$ cat config.mk
export PLATFORM = ihp-sg13g2
export DESIGN_NAME = mdio_arb
export DESIGN_NICKNAME = d
export VERILOG_FILES = /design/src/rtl/mdio_arb.sv
export SDC_FILE = /design/constraint.sdc
export NUM_CORES = 1
export LEC_CHECK = 0
export BUFFER_PORTS_ARGS = -buffer_cell sg13g2_buf_2
export CORE_UTILIZATION = 45
export CTS_CLUSTER_DIAMETER = 150
export DETAILED_ROUTE_END_ITERATION = 12
export PLACE_DENSITY_LB_ADDON = 0.2
export SYNTH_ARGS = -nofsm -noshare
export SYNTH_HDL_FRONTEND = slang
export SYNTH_SLANG_ARGS = --single-unit
$ cat constraint.sdc
create_clock -name clk -period 1.15 [get_ports clk]
set_input_delay 0.345 -clock clk [delete_from_list [all_inputs] [get_ports clk]]
set_output_delay 0.345 -clock clk [all_outputs]
set_load 0.02 [all_outputs]
$ cat src/rtl/mdio_arb.sv
// mdio_arb: round-robin arbiter between software MMFR frames and a periodic BMSR link poller
// sharing one MDIO interface. The poller is compiled in only when MDIO_ARB_POLL_EN is defined.
module mdio_arb #(
  parameter logic [23:0] POLL_DIV = 24'd1000000,
  parameter logic [4:0]  PHY_ADDR = 5'd0,
  parameter logic [3:0]  LINK_BIT = 4'd2,
  parameter logic [15:0] TIMEOUT  = 16'd65535
) (
  input  logic        clk,
  input  logic        rst_n,
  input  logic        sync_rst,
  input  logic        sw_req,
  input  logic [31:0] sw_frame,
  output logic        sw_ack,
  output logic        sw_done,
  output logic        sw_err,
  output logic [15:0] sw_rdata,
  output logic        mmfr_wen,
  output logic        eir_wen,
  output logic [31:0] reg_wdata,
  input  logic        mii,
  input  logic [31:0] mmfr,
  output logic        link_up,
  output logic        link_chg
);

  localparam logic [31:0] POLL_FRAME = 32'h6002_0000 | ({27'd0, PHY_ADDR} << 5'd23) | (32'd1 << 5'd18);
  localparam logic [31:0] EIR_MII    = 32'h0080_0000;

  typedef enum logic [1:0] {
    S_IDLE  = 2'd0,
    S_ISSUE = 2'd1,
    S_WAIT  = 2'd2,
    S_CLEAR = 2'd3
  } state_t;

  state_t      state_r, state_nx_s;
  logic        gnt_poll_r, gnt_poll_nx_s;
  logic [15:0] wait_cnt_r;
  logic        grant_s, done_s, timeout_s;
  logic        poll_pend_s, last_poll_s;
  logic        sw_ack_r, sw_done_r, sw_err_r, mmfr_wen_r, eir_wen_r;
  logic [15:0] sw_rdata_r;
  logic [31:0] reg_wdata_r;
  logic        unused_s;

  assign unused_s = ^{mmfr, POLL_DIV, LINK_BIT};

  // Next-state: arbitration in IDLE, completion/timeout detection in WAIT
  always_comb begin
    state_nx_s    = state_r;
    gnt_poll_nx_s = gnt_poll_r;
    done_s        = 1'b0;
    timeout_s     = 1'b0;
    case (state_r)
      S_IDLE: begin
        if (sw_req || poll_pend_s) begin
          state_nx_s    = S_ISSUE;
          gnt_poll_nx_s = poll_pend_s && (!sw_req || !last_poll_s);
        end else begin
          state_nx_s = S_IDLE;
        end
      end
      S_ISSUE: state_nx_s = S_WAIT;
      S_WAIT: begin
        if (mii) begin
          done_s     = 1'b1;
          state_nx_s = S_CLEAR;
        end else if (wait_cnt_r == TIMEOUT - 16'd1) begin
          done_s     = 1'b1;
          timeout_s  = 1'b1;
          state_nx_s = S_CLEAR;
        end else begin
          state_nx_s = S_WAIT;
        end
      end
      S_CLEAR: state_nx_s = S_IDLE;
      default: state_nx_s = S_IDLE;
    endcase
  end

  assign grant_s = (state_r == S_IDLE) && (state_nx_s == S_ISSUE);

  // FSM state, WAIT counter and registered outputs (ISSUE/CLEAR strobes land in those states)
  always_ff @(posedge clk or negedge rst_n) begin
    if (!rst_n) begin
      state_r     <= S_IDLE;
      gnt_poll_r  <= 1'b0;
      wait_cnt_r  <= 16'd0;
      sw_ack_r    <= 1'b0;
      sw_done_r   <= 1'b0;
      sw_err_r    <= 1'b0;
      sw_rdata_r  <= 16'd0;
      mmfr_wen_r  <= 1'b0;
      eir_wen_r   <= 1'b0;
      reg_wdata_r <= 32'd0;
    end else if (sync_rst) begin
      state_r     <= S_IDLE;
      gnt_poll_r  <= 1'b0;
      wait_cnt_r  <= 16'd0;
      sw_ack_r    <= 1'b0;
      sw_done_r   <= 1'b0;
      sw_err_r    <= 1'b0;
      sw_rdata_r  <= 16'd0;
      mmfr_wen_r  <= 1'b0;
      eir_wen_r   <= 1'b0;
      reg_wdata_r <= 32'd0;
    end else begin
      state_r    <= state_nx_s;
      gnt_poll_r <= gnt_poll_nx_s;
      wait_cnt_r <= (state_r == S_WAIT) ? wait_cnt_r + 16'd1 : 16'd0;
      mmfr_wen_r <= grant_s;
      sw_ack_r   <= grant_s && !gnt_poll_nx_s;
      eir_wen_r  <= done_s;
      sw_done_r  <= done_s && !gnt_poll_r;
      sw_err_r   <= done_s && !gnt_poll_r && timeout_s;
      if (done_s && !gnt_poll_r && !timeout_s) begin
        sw_rdata_r <= mmfr[15:0];
      end
      if (grant_s) begin
        reg_wdata_r <= gnt_poll_nx_s ? POLL_FRAME : sw_frame;
      end else if (done_s) begin
        reg_wdata_r <= EIR_MII;
      end else begin
        reg_wdata_r <= 32'd0;
      end
    end
  end

`ifdef MDIO_ARB_POLL_EN
  logic [23:0] poll_cnt_r;
  logic        poll_pend_r, last_poll_r, link_up_r, link_chg_r, poll_wrap_s;

  assign poll_wrap_s = (poll_cnt_r == POLL_DIV - 24'd1);

  // Poll tick, pending flag and link status; a wrap on the grant cycle re-arms the request
  always_ff @(posedge clk or negedge rst_n) begin
    if (!rst_n) begin
      poll_cnt_r  <= 24'd0;
      poll_pend_r <= 1'b0;
      last_poll_r <= 1'b1;
      link_up_r   <= 1'b0;
      link_chg_r  <= 1'b0;
    end else if (sync_rst) begin
      poll_cnt_r  <= 24'd0;
      poll_pend_r <= 1'b0;
      last_poll_r <= 1'b1;
      link_up_r   <= 1'b0;
      link_chg_r  <= 1'b0;
    end else begin
      poll_cnt_r <= poll_wrap_s ? 24'd0 : poll_cnt_r + 24'd1;
      if (poll_wrap_s) begin
        poll_pend_r <= 1'b1;
      end else if (grant_s && gnt_poll_nx_s) begin
        poll_pend_r <= 1'b0;
      end
      if (grant_s) begin
        last_poll_r <= gnt_poll_nx_s;
      end
      if (done_s && gnt_poll_r && !timeout_s) begin
        link_up_r  <= mmfr[{1'b0, LINK_BIT}];
        link_chg_r <= mmfr[{1'b0, LINK_BIT}] ^ link_up_r;
      end else begin
        link_chg_r <= 1'b0;
      end
    end
  end

  assign poll_pend_s = poll_pend_r;
  assign last_poll_s = last_poll_r;
  assign link_up     = link_up_r;
  assign link_chg    = link_chg_r;
`else
  assign poll_pend_s = 1'b0;
  assign last_poll_s = 1'b1;
  assign link_up     = 1'b0;
  assign link_chg    = 1'b0;
`endif

  assign sw_ack    = sw_ack_r;
  assign sw_done   = sw_done_r;
  assign sw_err    = sw_err_r;
  assign sw_rdata  = sw_rdata_r;
  assign mmfr_wen  = mmfr_wen_r;
  assign eir_wen   = eir_wen_r;
  assign reg_wdata = reg_wdata_r;

endmodule

$ cat ihp-sg13g2_excerpts/config.mk
# Some lines of ihp-sg13g2/config.mk
# The design's config.mk overrides what is set with ?=.
export DONT_USE_CELLS += \
sg13g2_lgcp_1 \
sg13g2_sighold \
sg13g2_slgcp_1 \
sg13g2_dfrbp_2
export IO_PLACER_V ?= Metal2
export IO_PLACER_H ?= Metal3
export MIN_ROUTING_LAYER    ?= Metal2
export MAX_ROUTING_LAYER    ?= Metal5
$ cat ihp-sg13g2_excerpts/tech.lef
# Some lines of ihp-sg13g2/lef/sg13g2_tech.lef
LAYER Metal2
  TYPE ROUTING ;
  DIRECTION VERTICAL ;
  PITCH 0.48 ;
  WIDTH 0.20 ;
END Metal2
LAYER Metal3
  TYPE ROUTING ;
  DIRECTION HORIZONTAL ;
  PITCH 0.42 ;
  WIDTH 0.20 ;
END Metal3
LAYER Metal4
  TYPE ROUTING ;
  DIRECTION VERTICAL ;
  PITCH 0.48 ;
  WIDTH 0.20 ;
END Metal4
LAYER Metal5
  TYPE ROUTING ;
  DIRECTION HORIZONTAL ;
  PITCH 0.42 ;
  WIDTH 0.20 ;
END Metal5
# Some lines of ihp-sg13g2/lef/sg13g2_stdcell.lef
SITE CoreSite
  CLASS CORE ;
  SIZE 0.48 BY 3.78 ;
END CoreSite
$ cat ihp-sg13g2_excerpts/setRC.tcl
# Some lines of ihp-sg13g2/setRC.tcl
# kohm/um and pF/um, for estimates until the routed wires are extracted.
set_layer_rc -layer Metal2 -resistance 2.53519E-03 -capacitance 1.69121E-04
set_layer_rc -layer Metal3 -resistance 1.54329E-03 -capacitance 1.82832E-04
set_layer_rc -layer Metal4 -resistance 6.31424E-04 -capacitance 1.66454E-04
set_layer_rc -layer Metal5 -resistance 6.84051E-04 -capacitance 8.57431E-05
set_wire_rc -signal -resistance 2.07259E-03 -capacitance 1.73072E-04
set_wire_rc -clock -resistance 2.48603E-03 -capacitance 1.44812E-04
$ cat ihp-sg13g2_excerpts/cells.lib
/* Excerpt of the cell library that the flow read, with its values unchanged. Cells: for some kinds
   of gate, the type with the most total area after synthesis (run 1). It also covers part of the
   worst setup path after layout (run 1). Some of that path's arcs have their delay table, with only
   the index points near the path's slews and loads. Everything else is left out. */
/* ihp-sg13g2/lib/sg13g2_stdcell_typ_1p20V_25C.lib */
library (sg13g2_stdcell_typ_1p20V_25C) {
  delay_model : table_lookup;
  capacitive_load_unit (1,pf);
  leakage_power_unit : "1pW";
  time_unit : "1ns";
  voltage_unit : "1V";
  nom_temperature : 25;
  nom_voltage : 1.2;
  operating_conditions (sg13g2_stdcell_typ_1p20V_25C) {
    process : 1;
    temperature : 25;
    voltage : 1.2;
  }
  lu_table_template (TIMING_DELAY_7x7ds1) {
    variable_1 : input_net_transition;
    variable_2 : total_output_net_capacitance;
  }
  cell (sg13g2_a22oi_1) {
    area : 10.8486;
    cell_leakage_power : 138.865;
    pin (Y) {
      direction : "output";
      function : "!((A1*A2)+(B1*B2))";
      max_capacitance : 0.3;
    }
    pin (A1) {
      direction : "input";
      capacitance : 0.00310361;
      rise_capacitance : 0.00308057;
      fall_capacitance : 0.00312665;
    }
    pin (A2) {
      direction : "input";
      capacitance : 0.00309569;
      rise_capacitance : 0.00314706;
      fall_capacitance : 0.00304433;
    }
    pin (B1) {
      direction : "input";
      capacitance : 0.00303787;
      rise_capacitance : 0.00317505;
      fall_capacitance : 0.0029007;
    }
    pin (B2) {
      direction : "input";
      capacitance : 0.00301539;
      rise_capacitance : 0.00307879;
      fall_capacitance : 0.002952;
    }
  }
  cell (sg13g2_and2_1) {
    area : 9.072;
    cell_leakage_power : 137.61;
    pin (X) {
      direction : "output";
      function : "(A*B)";
      max_capacitance : 0.3;
    }
    pin (A) {
      direction : "input";
      capacitance : 0.00254256;
      rise_capacitance : 0.00254437;
      fall_capacitance : 0.00254074;
    }
    pin (B) {
      direction : "input";
      capacitance : 0.00253612;
      rise_capacitance : 0.0025895;
      fall_capacitance : 0.00248274;
    }
  }
  cell (sg13g2_and4_1) {
    area : 14.5152;
    pin (X) {
      direction : "output";
      function : "(A*B*C*D)";
      max_capacitance : 0.3;
      timing () {
        related_pin : "D";
        timing_sense : positive_unate;
        timing_type : combinational;
        cell_rise (TIMING_DELAY_7x7ds1) {
          index_1 ("0.0186, 0.0966, 0.174");
          index_2 ("0.001, 0.0234");
          values ( \
            "0.139669, 0.222515", \
            "0.167619, 0.250848", \
            "0.188147, 0.272422" \
          );
        }
      }
    }
    pin (A) {
      direction : "input";
      capacitance : 0.00236977;
      rise_capacitance : 0.0023564;
      fall_capacitance : 0.00238314;
    }
    pin (B) {
      direction : "input";
      capacitance : 0.00249579;
      rise_capacitance : 0.00253026;
      fall_capacitance : 0.00246131;
    }
    pin (C) {
      direction : "input";
      capacitance : 0.00249119;
      rise_capacitance : 0.00253497;
      fall_capacitance : 0.00244741;
    }
    pin (D) {
      direction : "input";
      capacitance : 0.00249915;
      rise_capacitance : 0.00255237;
      fall_capacitance : 0.00244592;
    }
  }
  cell (sg13g2_buf_1) {
    area : 7.2576;
    pin (X) {
      direction : "output";
      function : "A";
      max_capacitance : 0.3;
      timing () {
        related_pin : "A";
        timing_sense : positive_unate;
        timing_type : combinational;
        cell_rise (TIMING_DELAY_7x7ds1) {
          index_1 ("0.0186, 0.0966");
          index_2 ("0.0234, 0.039");
          values ( \
            "0.115315, 0.158891", \
            "0.149228, 0.192875" \
          );
        }
      }
    }
    pin (A) {
      direction : "input";
      capacitance : 0.00226339;
      rise_capacitance : 0.00229273;
      fall_capacitance : 0.00223405;
    }
  }
  cell (sg13g2_dfrbpq_1) {
    area : 48.9888;
    cell_leakage_power : 510.516;
    pin (Q) {
      direction : "output";
      function : "IQ";
      max_capacitance : 0.3;
      timing () {
        related_pin : "CLK";
        timing_sense : non_unate;
        timing_type : rising_edge;
        cell_rise (TIMING_DELAY_7x7ds1) {
          index_1 ("0.0186, 0.0966");
          index_2 ("0.001, 0.0234");
          values ( \
            "0.156312, 0.221556", \
            "0.193883, 0.259702" \
          );
        }
      }
    }
    pin (CLK) {
      direction : "input";
      capacitance : 0.00276968;
      rise_capacitance : 0.00296935;
      fall_capacitance : 0.00253673;
    }
    pin (D) {
      direction : "input";
      capacitance : 0.00141962;
      rise_capacitance : 0.00140953;
      fall_capacitance : 0.00142972;
    }
    pin (RESET_B) {
      direction : "input";
      capacitance : 0.00508666;
      rise_capacitance : 0.00509659;
      fall_capacitance : 0.00507838;
    }
    ff (IQ,IQN) {
      clear : "RESET_B'";
      clocked_on : "CLK";
      next_state : "D";
    }
  }
  cell (sg13g2_nor2b_2) {
    area : 12.7008;
    pin (Y) {
      direction : "output";
      function : "!(A+!B_N)";
      max_capacitance : 0.6;
      timing () {
        related_pin : "B_N";
        timing_sense : positive_unate;
        timing_type : combinational;
        cell_rise (TIMING_DELAY_7x7ds1) {
          index_1 ("0.0186, 0.0966");
          index_2 ("0.001, 0.0468, 0.078");
          values ( \
            "0.0785573, 0.213982, 0.30378", \
            "0.116584, 0.252127, 0.34221" \
          );
        }
      }
    }
    pin (A) {
      direction : "input";
      capacitance : 0.00567165;
      rise_capacitance : 0.00582798;
      fall_capacitance : 0.00551533;
    }
    pin (B_N) {
      direction : "input";
      capacitance : 0.00268047;
      rise_capacitance : 0.00272502;
      fall_capacitance : 0.00263592;
    }
  }
  cell (sg13g2_xnor2_1) {
    area : 14.5152;
    cell_leakage_power : 194.767;
    pin (Y) {
      direction : "output";
      function : "!(A^B)";
      max_capacitance : 0.3;
    }
    pin (A) {
      direction : "input";
      capacitance : 0.00562179;
      rise_capacitance : 0.00565498;
      fall_capacitance : 0.0055886;
    }
    pin (B) {
      direction : "input";
      capacitance : 0.00508831;
      rise_capacitance : 0.00510961;
      fall_capacitance : 0.00506701;
    }
  }
}
* Use of the excerpt's cells after synthesis (run 1)
Cells by type:
- dfrbpq_1 | number 71, area 3478.2 um^2
- and2_1 | number 31, area 281.2 um^2
- a22oi_1 | number 16, area 173.6 um^2
- xnor2_1 | number 11, area 159.7 um^2
- buf_1 | number 6, area 43.5 um^2
- and4_1 | number 2, area 29.0 um^2
- nor2b_2 | number 1, area 12.7 um^2
- other types (17) | number 91, area 840.1 um^2
- all cells | number 229, area 5018.0 um^2

* Cell delays on the worst setup path of the routed design (run 1)
Extracted parasitics: loads include the wires, and delays are computed at the effective capacitance, not at the whole load.
Start of the path: kind flip-flop to flip-flop, clock arrival at the launching flip-flop 0.3257 ns
Arcs:
- dfrbpq_1 | timing arc CLK -> Q, transitions rise -> rise, input wire delay 0.0000 ns, input transition 0.0309 ns, fanout 4, load 0.0220 pF, cell delay 0.2234 ns, arrival at the output 0.5492 ns
- nor2b_2 | timing arc B_N -> Y, transitions rise -> rise, input wire delay 0.0002 ns, input transition 0.0964 ns, fanout 3, load 0.0161 pF, cell delay 0.1611 ns, arrival at the output 0.7105 ns
- and4_1 | timing arc D -> X, transitions rise -> rise, input wire delay 0.0002 ns, input transition 0.0894 ns, fanout 4, load 0.0169 pF, cell delay 0.2240 ns, arrival at the output 0.9347 ns
- buf_1 | timing arc A -> X, transitions rise -> rise, input wire delay 0.0002 ns, input transition 0.0915 ns, fanout 8, load 0.0386 pF, cell delay 0.1891 ns, arrival at the output 1.1240 ns
- a22oi_1 | timing arc B1 -> Y, transitions rise -> fall, input wire delay 0.0005 ns, input transition 0.1626 ns, fanout 1, load 0.0062 pF, cell delay 0.1061 ns, arrival at the output 1.2307 ns
- inv_1 | timing arc A -> Y, transitions fall -> rise, input wire delay 0.0001 ns, input transition 0.0763 ns, fanout 1, load 0.0018 pF, cell delay 0.0376 ns, arrival at the output 1.2683 ns
At the end point: arrival time 1.2684 ns, data required time 1.3636 ns, path slack 0.0952 ns

==> flow_metrics.tcl, run 1 <==
set metrics [dict create \
    status "finished with violations" \
    violations "fanout limit" \
    rsz0062_at_grt "no" \
    place_inst 353 \
    antenna_found_initial 0 \
    post_cts_resize_count 0 \
    cts_buffer_depth 2 \
    h-tree-depth 4 \
    die_width_um 141 \
    post_dp_cell_area_sq_um 6160 \
    min_period_ns 1.05 \
    cp.arrival_ns 1.27 \
    syn_area_sq_um 5020 \
    drt_pass1_iterations 4 \
    setup_viol 0 \
    cp_max_fo 8 \
    rows 27 \
    taps 0 \
    ys_seq_elements 71 \
    setup_tns_ns 0 \
    fill_cells 564 \
    cp.required_ns 1.36 \
    clock_skew_ns 0.00209 \
    vias 1949 \
    drv_slew 0 \
    pwr_density_cell_nw_per_um2 846 \
    top_level_ports 124 \
    layout_common_cells "110 x buf_2, 71 x dfrbpq_1, 32 x inv_1" \
    core_region_area_sq_um 10700 \
    slew_headroom_pct 91.4 \
    yosysWarningCount 1 \
    wl_um 9170 \
    dieArea_sq_um 19800 \
    layout_commonest_cell "buf_2" \
    p_sw_share_pct 15.6 \
    setup.worst_path.start_class "flip-flop" \
    port_buffers 105 \
    drv_fanout 1 \
    ant_nets 0 \
    min_path_type "in2reg" \
    grt_pass1_wl_um 13700 \
    grt_usage_pct 6.40 \
    cts_buffers 17 \
    internal_power_uw 4720 \
    layout.cells.non_filler 379 \
    path_clk_slew_ns 0.03 \
    initial_core_util_pct 46.8 \
    cts_num_sinks 71 \
    synthCells 229 \
    drv_cap 0 \
    antenna_cells 0 \
    fin_area_sq_um 6600 \
    timing.final.crit_share_pct 91.7 \
    area_growth_pct 31.5 \
    p_leak_uw 0.298 \
    grt_pass1_vias 2064 \
    overflow 0 \
    fp.dieH_um 141 \
    p_switching_uw 870 \
    wire_per_inst_um 24.2 \
    path_class "reg2reg" \
    utilization_pct 61.5 \
    post_cts.repair.setup_buffers 0 \
    cts-root-buf "buf_4" \
    crit_path_end_kind "flip-flop" \
    drc 0 \
    clkPwrFrac_pct 30.8 \
    clk_latency_ns 0.33 \
    power_frac_seq_pct 62.6 \
    layout.nets 441 \
    postCtsHoldBufs 0 \
    dp_hpwl_um 7240 \
    drtIter0Drc 93 \
    synth_area_per_cell_sq_um 21.9 \
    hold_viol 0 \
    ir_drop_uv 8160 \
    gp_congestion 0.537 \
    drive_gt1_share_pct 37.2 \
    fmax_mhz 948 \
    ys_seq_area_share_pct 69.3 \
    tightest_slew_ns 0.215 \
    combPwrFrac_pct 6.6 \
    cts_tree "done" \
    grt_max_degree 17 \
    synth_cell_type_count 24 \
    viasPerCell 5.14 \
]
## routing by layer
metal,global-route usage [%],part of all wire [%],routed length [um]
Metal3,9.90,43,3940
Metal2,16.5,56,5160
Metal4,0,0.83,76
Metal5,0,0,0
## synthesized netlist by cell type
cell type,count,area (sq um)
nand2_1,8,58.1
nor2b_2,1,12.7
and2_1,31,281
inv_1,23,125
dfrbpq_1,71,3480
and4_1,2,29.0
buf_2,3,27.2
a22oi_1,16,174
nor2b_1,1,9.07
tielo,1,7.26
and3_1,1,12.7
o21ai_1,2,18.1
xor2_1,5,72.6
nand4_1,4,43.5
buf_1,6,43.5
buf_8,4,94.3
nor4_1,5,54.4
nor3_1,6,54.4
xnor2_1,11,160
a21oi_2,2,29.0
nor2_1,19,138
nor3_2,1,16.3
nor4_2,2,43.5
nand3_1,4,36.3
## per-stage QoR
stage | hold WS [ns] | setup slack, ns | power, uW
6_report | 0.162 | 0.0952 | 5590
5_1_grt | 0.129 | 0.0120 | 5790
4_1_cts | 0.147 | 0.0782 | 5640
3_5_place_dp | 0.283 | 0.000819 | 3900
3_3_place_gp | 0.290 | 0.0197 | 3900
2_1_floorplan | 0.263 | 0.122 | 3690
## kinds of logic (layout without fill, tap and decap cells)
kind of cell | after synthesis | count (layout) | synth area share, %
AND/OR/NAND/NOR | 85 | 85 | 15.7
XOR/XNOR | 16 | 16 | 4.63
other | 1 | 2 | 0.145
flip-flops | 71 | 71 | 69.3
AO/OA/AOI/OAI | 20 | 20 | 4.40
buffers and inverters | 36 | 185 | 5.79
## registers in the layout, indices dropped and copies added, names as in the netlist
| signal | count |
|---|---|
| eir_wen | 1 |
| gnt_poll_r | 1 |
| mmfr_wen | 1 |
| reg_wdata | 32 |
| state_r | 2 |
| sw_done | 1 |
| sw_err | 1 |
| sw_rdata | 16 |
| wait_cnt_r | 16 |
## layout make-up
| class | instances | area [sq um] | share of cell area, % |
|---|---|---|---|
| inverter | 23 | 125 | 1.90 |
| tie | 2 | 14.5 | 0.220 |
| timing repair buffer | 136 | 1300 | 19.7 |
| clock inverter | 9 | 49.0 | 0.742 |
| sequential | 71 | 3480 | 52.7 |
| clock buffer | 17 | 392 | 5.94 |
| multi-input combinational | 121 | 1240 | 18.8 |
## power by group through the flow
stage / combinational [uW] / sequential [uW] / clock [uW]
after floorplan: 110 / 3580 / 0
after detailed placement: 378 / 3530 / 0
after global placement: 373 / 3530 / 0
final: 371 / 3490 / 1720
after global routing: 407 / 3500 / 1880
after CTS: 379 / 3490 / 1760
## final timing paths
kind | depth (start not counted) | slack (ns) | end | start
max | 5 | 0.1 | sw_rdata[1]$_DFFE_PN0P_ | state_r[1]$_DFF_PN0_
min | 2 | 0.16 | reg_wdata[19]$_DFF_PN0_ | sw_frame[19]
max reg2reg | 5 | 0.1 | sw_rdata[1]$_DFFE_PN0P_ | state_r[1]$_DFF_PN0_
min reg2reg | 1 | 0.29 | wait_cnt_r[0]$_DFF_PN0_ | wait_cnt_r[0]$_DFF_PN0_
max in group asynchronous | 3 | 0.55 | sw_rdata[2]$_DFFE_PN0P_ | rst_n
min in group asynchronous | 1 | 0.23 | reg_wdata[16]$_DFF_PN0_ | rst_n
## critical path, cell delays in order (launching register included)
cell and delay [ns]:
dfrbpq_1 0.22, nor2b_2 0.16, and4_1 0.22, buf_1 0.19
a22oi_1 0.11, inv_1 0.04
(Power assumes the default switching activity.)
==> run 2: changes to the inputs <==
==> constraint.sdc (replaced) <==
create_clock -name clk -period 1.1 [get_ports clk]
set_input_delay 0.33 -clock clk [delete_from_list [all_inputs] [get_ports clk]]
set_output_delay 0.33 -clock clk [all_outputs]
set_load 0.01 [all_outputs]
==> flow_metrics.tcl, run 2 (same netlist as run 1, synthesis figures left out) <==
set metrics [dict create \
    dieArea_sq_um 19800 \
    hold_viol 0 \
    cpPeakStageDelay_ns 0.22 \
    grt_usage_pct 6.77 \
    fin_area_sq_um 6600 \
    wl_um 9490 \
    ff2ff_setup_slack_ns 0.1 \
    viasPerCell 5.05 \
    layout.nets 448 \
    fmax_mhz 997 \
    crit_path_end_kind "flip-flop" \
    drt_pass1_iterations 4 \
    worst_setup_path_startpoint "wait_cnt_r[6]$_DFF_PN0_" \
    hp-start "sw_frame[14]" \
    min_path_type "in2reg" \
    timing.final.crit_share_pct 91.2 \
    top_level_ports 124 \
    ant_nets 0 \
    clock_skew_ns 0.00361 \
    wl_metal4_um 67 \
    crit_buf_inv 1 \
    min_period_ns 1.00 \
    rows 27 \
    path_delay_family "simple AND/OR/NAND/NOR gates" \
    wire_per_inst_um 24.6 \
    status "finished with violations" \
    largest_register_ffs 32 \
    violations "fanout limit" \
    layout.cells.non_filler 386 \
    taps 0 \
    h-tree-depth 4 \
    grt_pass1_vias 2127 \
    core_region_area_sq_um 10700 \
    ir_drop_uv 18400 \
    slowest_stage "nor4_1" \
    p_leak_uw 0.299 \
    path_clk_slew_ns 0.03 \
    setup_tns_ns 0 \
    fill_cells 552 \
    utilization_pct 61.5 \
    drtIter0Drc 115 \
    metal3WireLength_um 3960 \
    cts_buffer_depth 2 \
    dp_hpwl_um 7640 \
    cts-root-buf "buf_4" \
    cts_num_sinks 71 \
    place_inst 359 \
    area_growth_pct 31.5 \
    overflow 0 \
    tightest_slew_ns 0.191 \
    path_class "reg2reg" \
    cp.arrival_ns 1.21 \
    setup.worst_path.start_class "flip-flop" \
    slew_headroom_pct 92.4 \
    post_dp_cell_area_sq_um 6140 \
    drive_gt1_share_pct 37.0 \
    cp_max_fo 8 \
    pwr_density_cell_nw_per_um2 876 \
    drc 0 \
    layout_common_cells "116 x buf_2, 71 x dfrbpq_1, 32 x inv_1" \
    drv_cap 0 \
    die_width_um 141 \
    r2r-start "wait_cnt_r[6]$_DFF_PN0_" \
    antenna_found_initial 0 \
    crit_path_cell_trace "nand4_1 -> buf_1 -> nor4_1 -> xnor2_1 -> nor2_1" \
    drv_slew 0 \
    grt_max_degree 17 \
    vias 1948 \
    fp.dieH_um 141 \
    grt_pass1_wl_um 14600 \
    cts_buffers 17 \
    cp.required_ns 1.31 \
    clk_latency_ns 0.32 \
    antenna_cells 0 \
    drv_fanout 1 \
    layout_commonest_cell "buf_2" \
    initial_core_util_pct 46.8 \
    setup_viol 0 \
    cts_tree "done" \
    rsz0062_at_grt "yes" \
    wl_metal2_um 5460 \
    gp_congestion 0.531 \
    port_buffers 105 \
]
## run 2: cell count changes in the layout (fill, tap and decap cells not counted), sizes merged
cell	before	now
buf	153	160
## run 2: through the flow
step	worst slack (ns)	hold WS [ns]	power [uW]
after floorplan	0.0868	0.263	3820
after global placement	-0.00365	0.287	4020
after detailed placement	-0.0109	0.290	4030
after CTS	0.0579	0.137	5840
after global routing	-0.00910	0.123	5980
final	0.0970	0.152	5780
## run 2: per-layer routing
| layer | GRT usage (%) | share of wire, % | vias up |
|---|---|---|---|
| Metal1 | - | - | 1102 |
| Metal2 | 18.0 | 58 | 834 |
| Metal3 | 10.1 | 42 | 12 |
| Metal4 | 0 | 0.71 | 0 |
| Metal5 | 0 | 0 | - |
## run 2: repair_timing
item,CTS,global route
hold buffers,0,0
setup buffers,0,1
resized for setup,0,2
setup endpoints to repair,0,12
## run 2: power by group
group          total, uW  switching [uW]  internal, uW
clock network       1790             675          1120
registers           3650            25.9          3630
logic                335             167           168
## run 2: worst paths after layout
kind,endpoint,cells past startpoint
max,wait_cnt_r[13]$_DFF_PN0_,5
min,reg_wdata[14]$_DFF_PN0_,2
max reg2reg,wait_cnt_r[13]$_DFF_PN0_,5
min reg2reg,sw_done$_DFF_PN0_,1
max in group asynchronous,reg_wdata[12]$_DFF_PN0_,3
min in group asynchronous,reg_wdata[31]$_DFF_PN0_,2
## run 2: area by class of cell
type | instances | area [sq um] | area share [%]
flip-flops and latches | 71 | 3480 | 52.7
repair buffers | 143 | 1290 | 19.5
multi-input cells | 121 | 1250 | 19.0
clock buffers | 17 | 392 | 5.94
inverters | 23 | 125 | 1.90
clock inverters | 9 | 49.0 | 0.742
tie cells | 2 | 14.5 | 0.220
==> run 3: changes to the inputs <==
--- a/config.mk
+++ b/config.mk
@@ -6,6 +6,7 @@
 export NUM_CORES = 1
 export LEC_CHECK = 0
 export BUFFER_PORTS_ARGS = -buffer_cell sg13g2_buf_2
+export CORE_ASPECT_RATIO = 1.1
 export CORE_UTILIZATION = 45
 export CTS_CLUSTER_DIAMETER = 150
 export DETAILED_ROUTE_END_ITERATION = 12
==> flow_metrics.tcl, run 3 (same netlist as run 1, synthesis figures left out) <==
set metrics [dict create \
    tightest_slew_ns 0.217 \
    metal3WireLength_um 3830 \
    seqCellArea_sq_um 3480 \
    fill_cells 524 \
    worst_setup_path_startpoint "wait_cnt_r[1]$_DFF_PN0_" \
    drc 0 \
    status "finished with violations" \
    cts-root-buf "buf_4" \
    viasPerCell 5.08 \
    wl_um 9420 \
    cp_max_fo 8 \
    hold_viol 0 \
    fp.dieH_um 146 \
    cpPeakStageDelay_ns 0.24 \
    layout.nets 445 \
    min_path_type "in2reg" \
    utilization_pct 62.5 \
    wl_metal2_um 5510 \
    antenna_cells 0 \
    largest_register_ffs 32 \
    crit_path_cell_trace "nand4_1 -> buf_1 -> nor4_1 -> xnor2_1 -> nor2_1" \
    cts_buffers 17 \
    fmax_mhz 979 \
    port_buffers 105 \
    cp.required_ns 1.31 \
    grt_usage_pct 6.65 \
    violations "fanout limit" \
    cts_buffer_depth 2 \
    layout_commonest_cell "buf_2" \
    antenna_found_initial 0 \
    slowest_stage "dfrbpq_1" \
    crit_path_end_kind "flip-flop" \
    hp-start "sw_frame[1]" \
    drt_pass1_iterations 4 \
    dieArea_sq_um 19800 \
    drv_slew 0 \
    overflow 0 \
    grt_max_degree 17 \
    drv_cap 0 \
    cts_tree "done" \
    wl_metal4_um 77 \
    min_period_ns 1.02 \
    setup_tns_ns 0 \
    ir_drop_uv 6390 \
    clock_skew_ns 0.00506 \
    rows 28 \
    drive_gt1_share_pct 38.1 \
    cts_num_sinks 71 \
    clk_latency_ns 0.33 \
    timing.final.crit_share_pct 92.8 \
    setup_viol 0 \
    ant_nets 0 \
    area_growth_pct 32.2 \
    layout_common_cells "113 x buf_2, 71 x dfrbpq_1, 32 x inv_1" \
    gp_congestion 0.497 \
    path_clk_slew_ns 0.03 \
    wire_per_inst_um 24.6 \
    h-tree-depth 4 \
    p_leak_uw 0.295 \
    cp.arrival_ns 1.23 \
    vias 1944 \
    top_level_ports 124 \
    initial_core_util_pct 47.3 \
    path_class "reg2reg" \
    taps 0 \
    setup.worst_path.start_class "flip-flop" \
    grt_pass1_vias 2115 \
    r2r-start "wait_cnt_r[1]$_DFF_PN0_" \
    drv_fanout 1 \
    dp_hpwl_um 7390 \
    multiInputGateArea_sq_um 1250 \
    rsz0062_at_grt "no" \
    grt_pass1_wl_um 14300 \
    drtIter0Drc 130 \
    pwr_density_cell_nw_per_um2 876 \
    core_region_area_sq_um 10600 \
    die_width_um 136 \
    slew_headroom_pct 91.3 \
]
==> run 3: final cells by class <==
type	count	area share, %
Tie cell	2	0.219
Clock inverter	9	0.738
Multi-Input combinational cell	121	18.9
Clock buffer	17	5.91
Timing Repair Buffer	140	19.9
Sequential cell	71	52.4
Inverter	23	1.89
==> run 3: routing by layer <==
metal | part of all wire (%) | track usage, % | vias to the layer above
Metal5 | 0 | 0 | -
Metal4 | 0.82 | 0 | 0
Metal3 | 41 | 9.59 | 21
Metal2 | 59 | 17.8 | 823
Metal1 | - | - | 1100
==> run 3: timing repair <==
item                                    4_1_cts  5_1_grt
endpoints found under the setup margin        0       10
gates resized for setup                       0        3
hold buffers                                  0        0
setup buffers                                 0        0
==> run 3: worst max-delay path: cells and delay by family (launching register included) <==
family / cells / cell delay (ns)
XOR/XNOR: 1 / 0.13
AND/OR/NAND/NOR: 3 / 0.35
buffers and inverters: 1 / 0.17
flip-flops: 1 / 0.24
==> run 3: final timing paths <==
kind | endpoint | slack [ns] | cells after the start
max | wait_cnt_r[15]$_DFF_PN0_ | 0.08 | 5
min | reg_wdata[1]$_DFF_PN0_ | 0.15 | 2
max reg2reg | wait_cnt_r[15]$_DFF_PN0_ | 0.08 | 5
min reg2reg | sw_done$_DFF_PN0_ | 0.31 | 1
max in group asynchronous | sw_rdata[7]$_DFFE_PN0P_ | 0.56 | 3
min in group asynchronous | wait_cnt_r[1]$_DFF_PN0_ | 0.25 | 1
==> run 3: report_power, final <==
group | internal (uW) | switching [uW]
registers | 3630 | 26.8
logic | 176 | 166
clock network | 1120 | 702
==> run 3: stage by stage <==
stage	total power, uW	setup slack [ns]	instances	cell area [sq um]	hold slack [ns]
global placement	4030	0.0149	357	6180	0.294
CTS	5860	0.0249	383	6620	0.134
detailed placement	4040	0.00358	357	6180	0.307
floorplan	3820	0.0868	230	5030	0.263
global route	6020	0.00516	383	6640	0.119
finish	5810	0.0788	383	6640	0.148
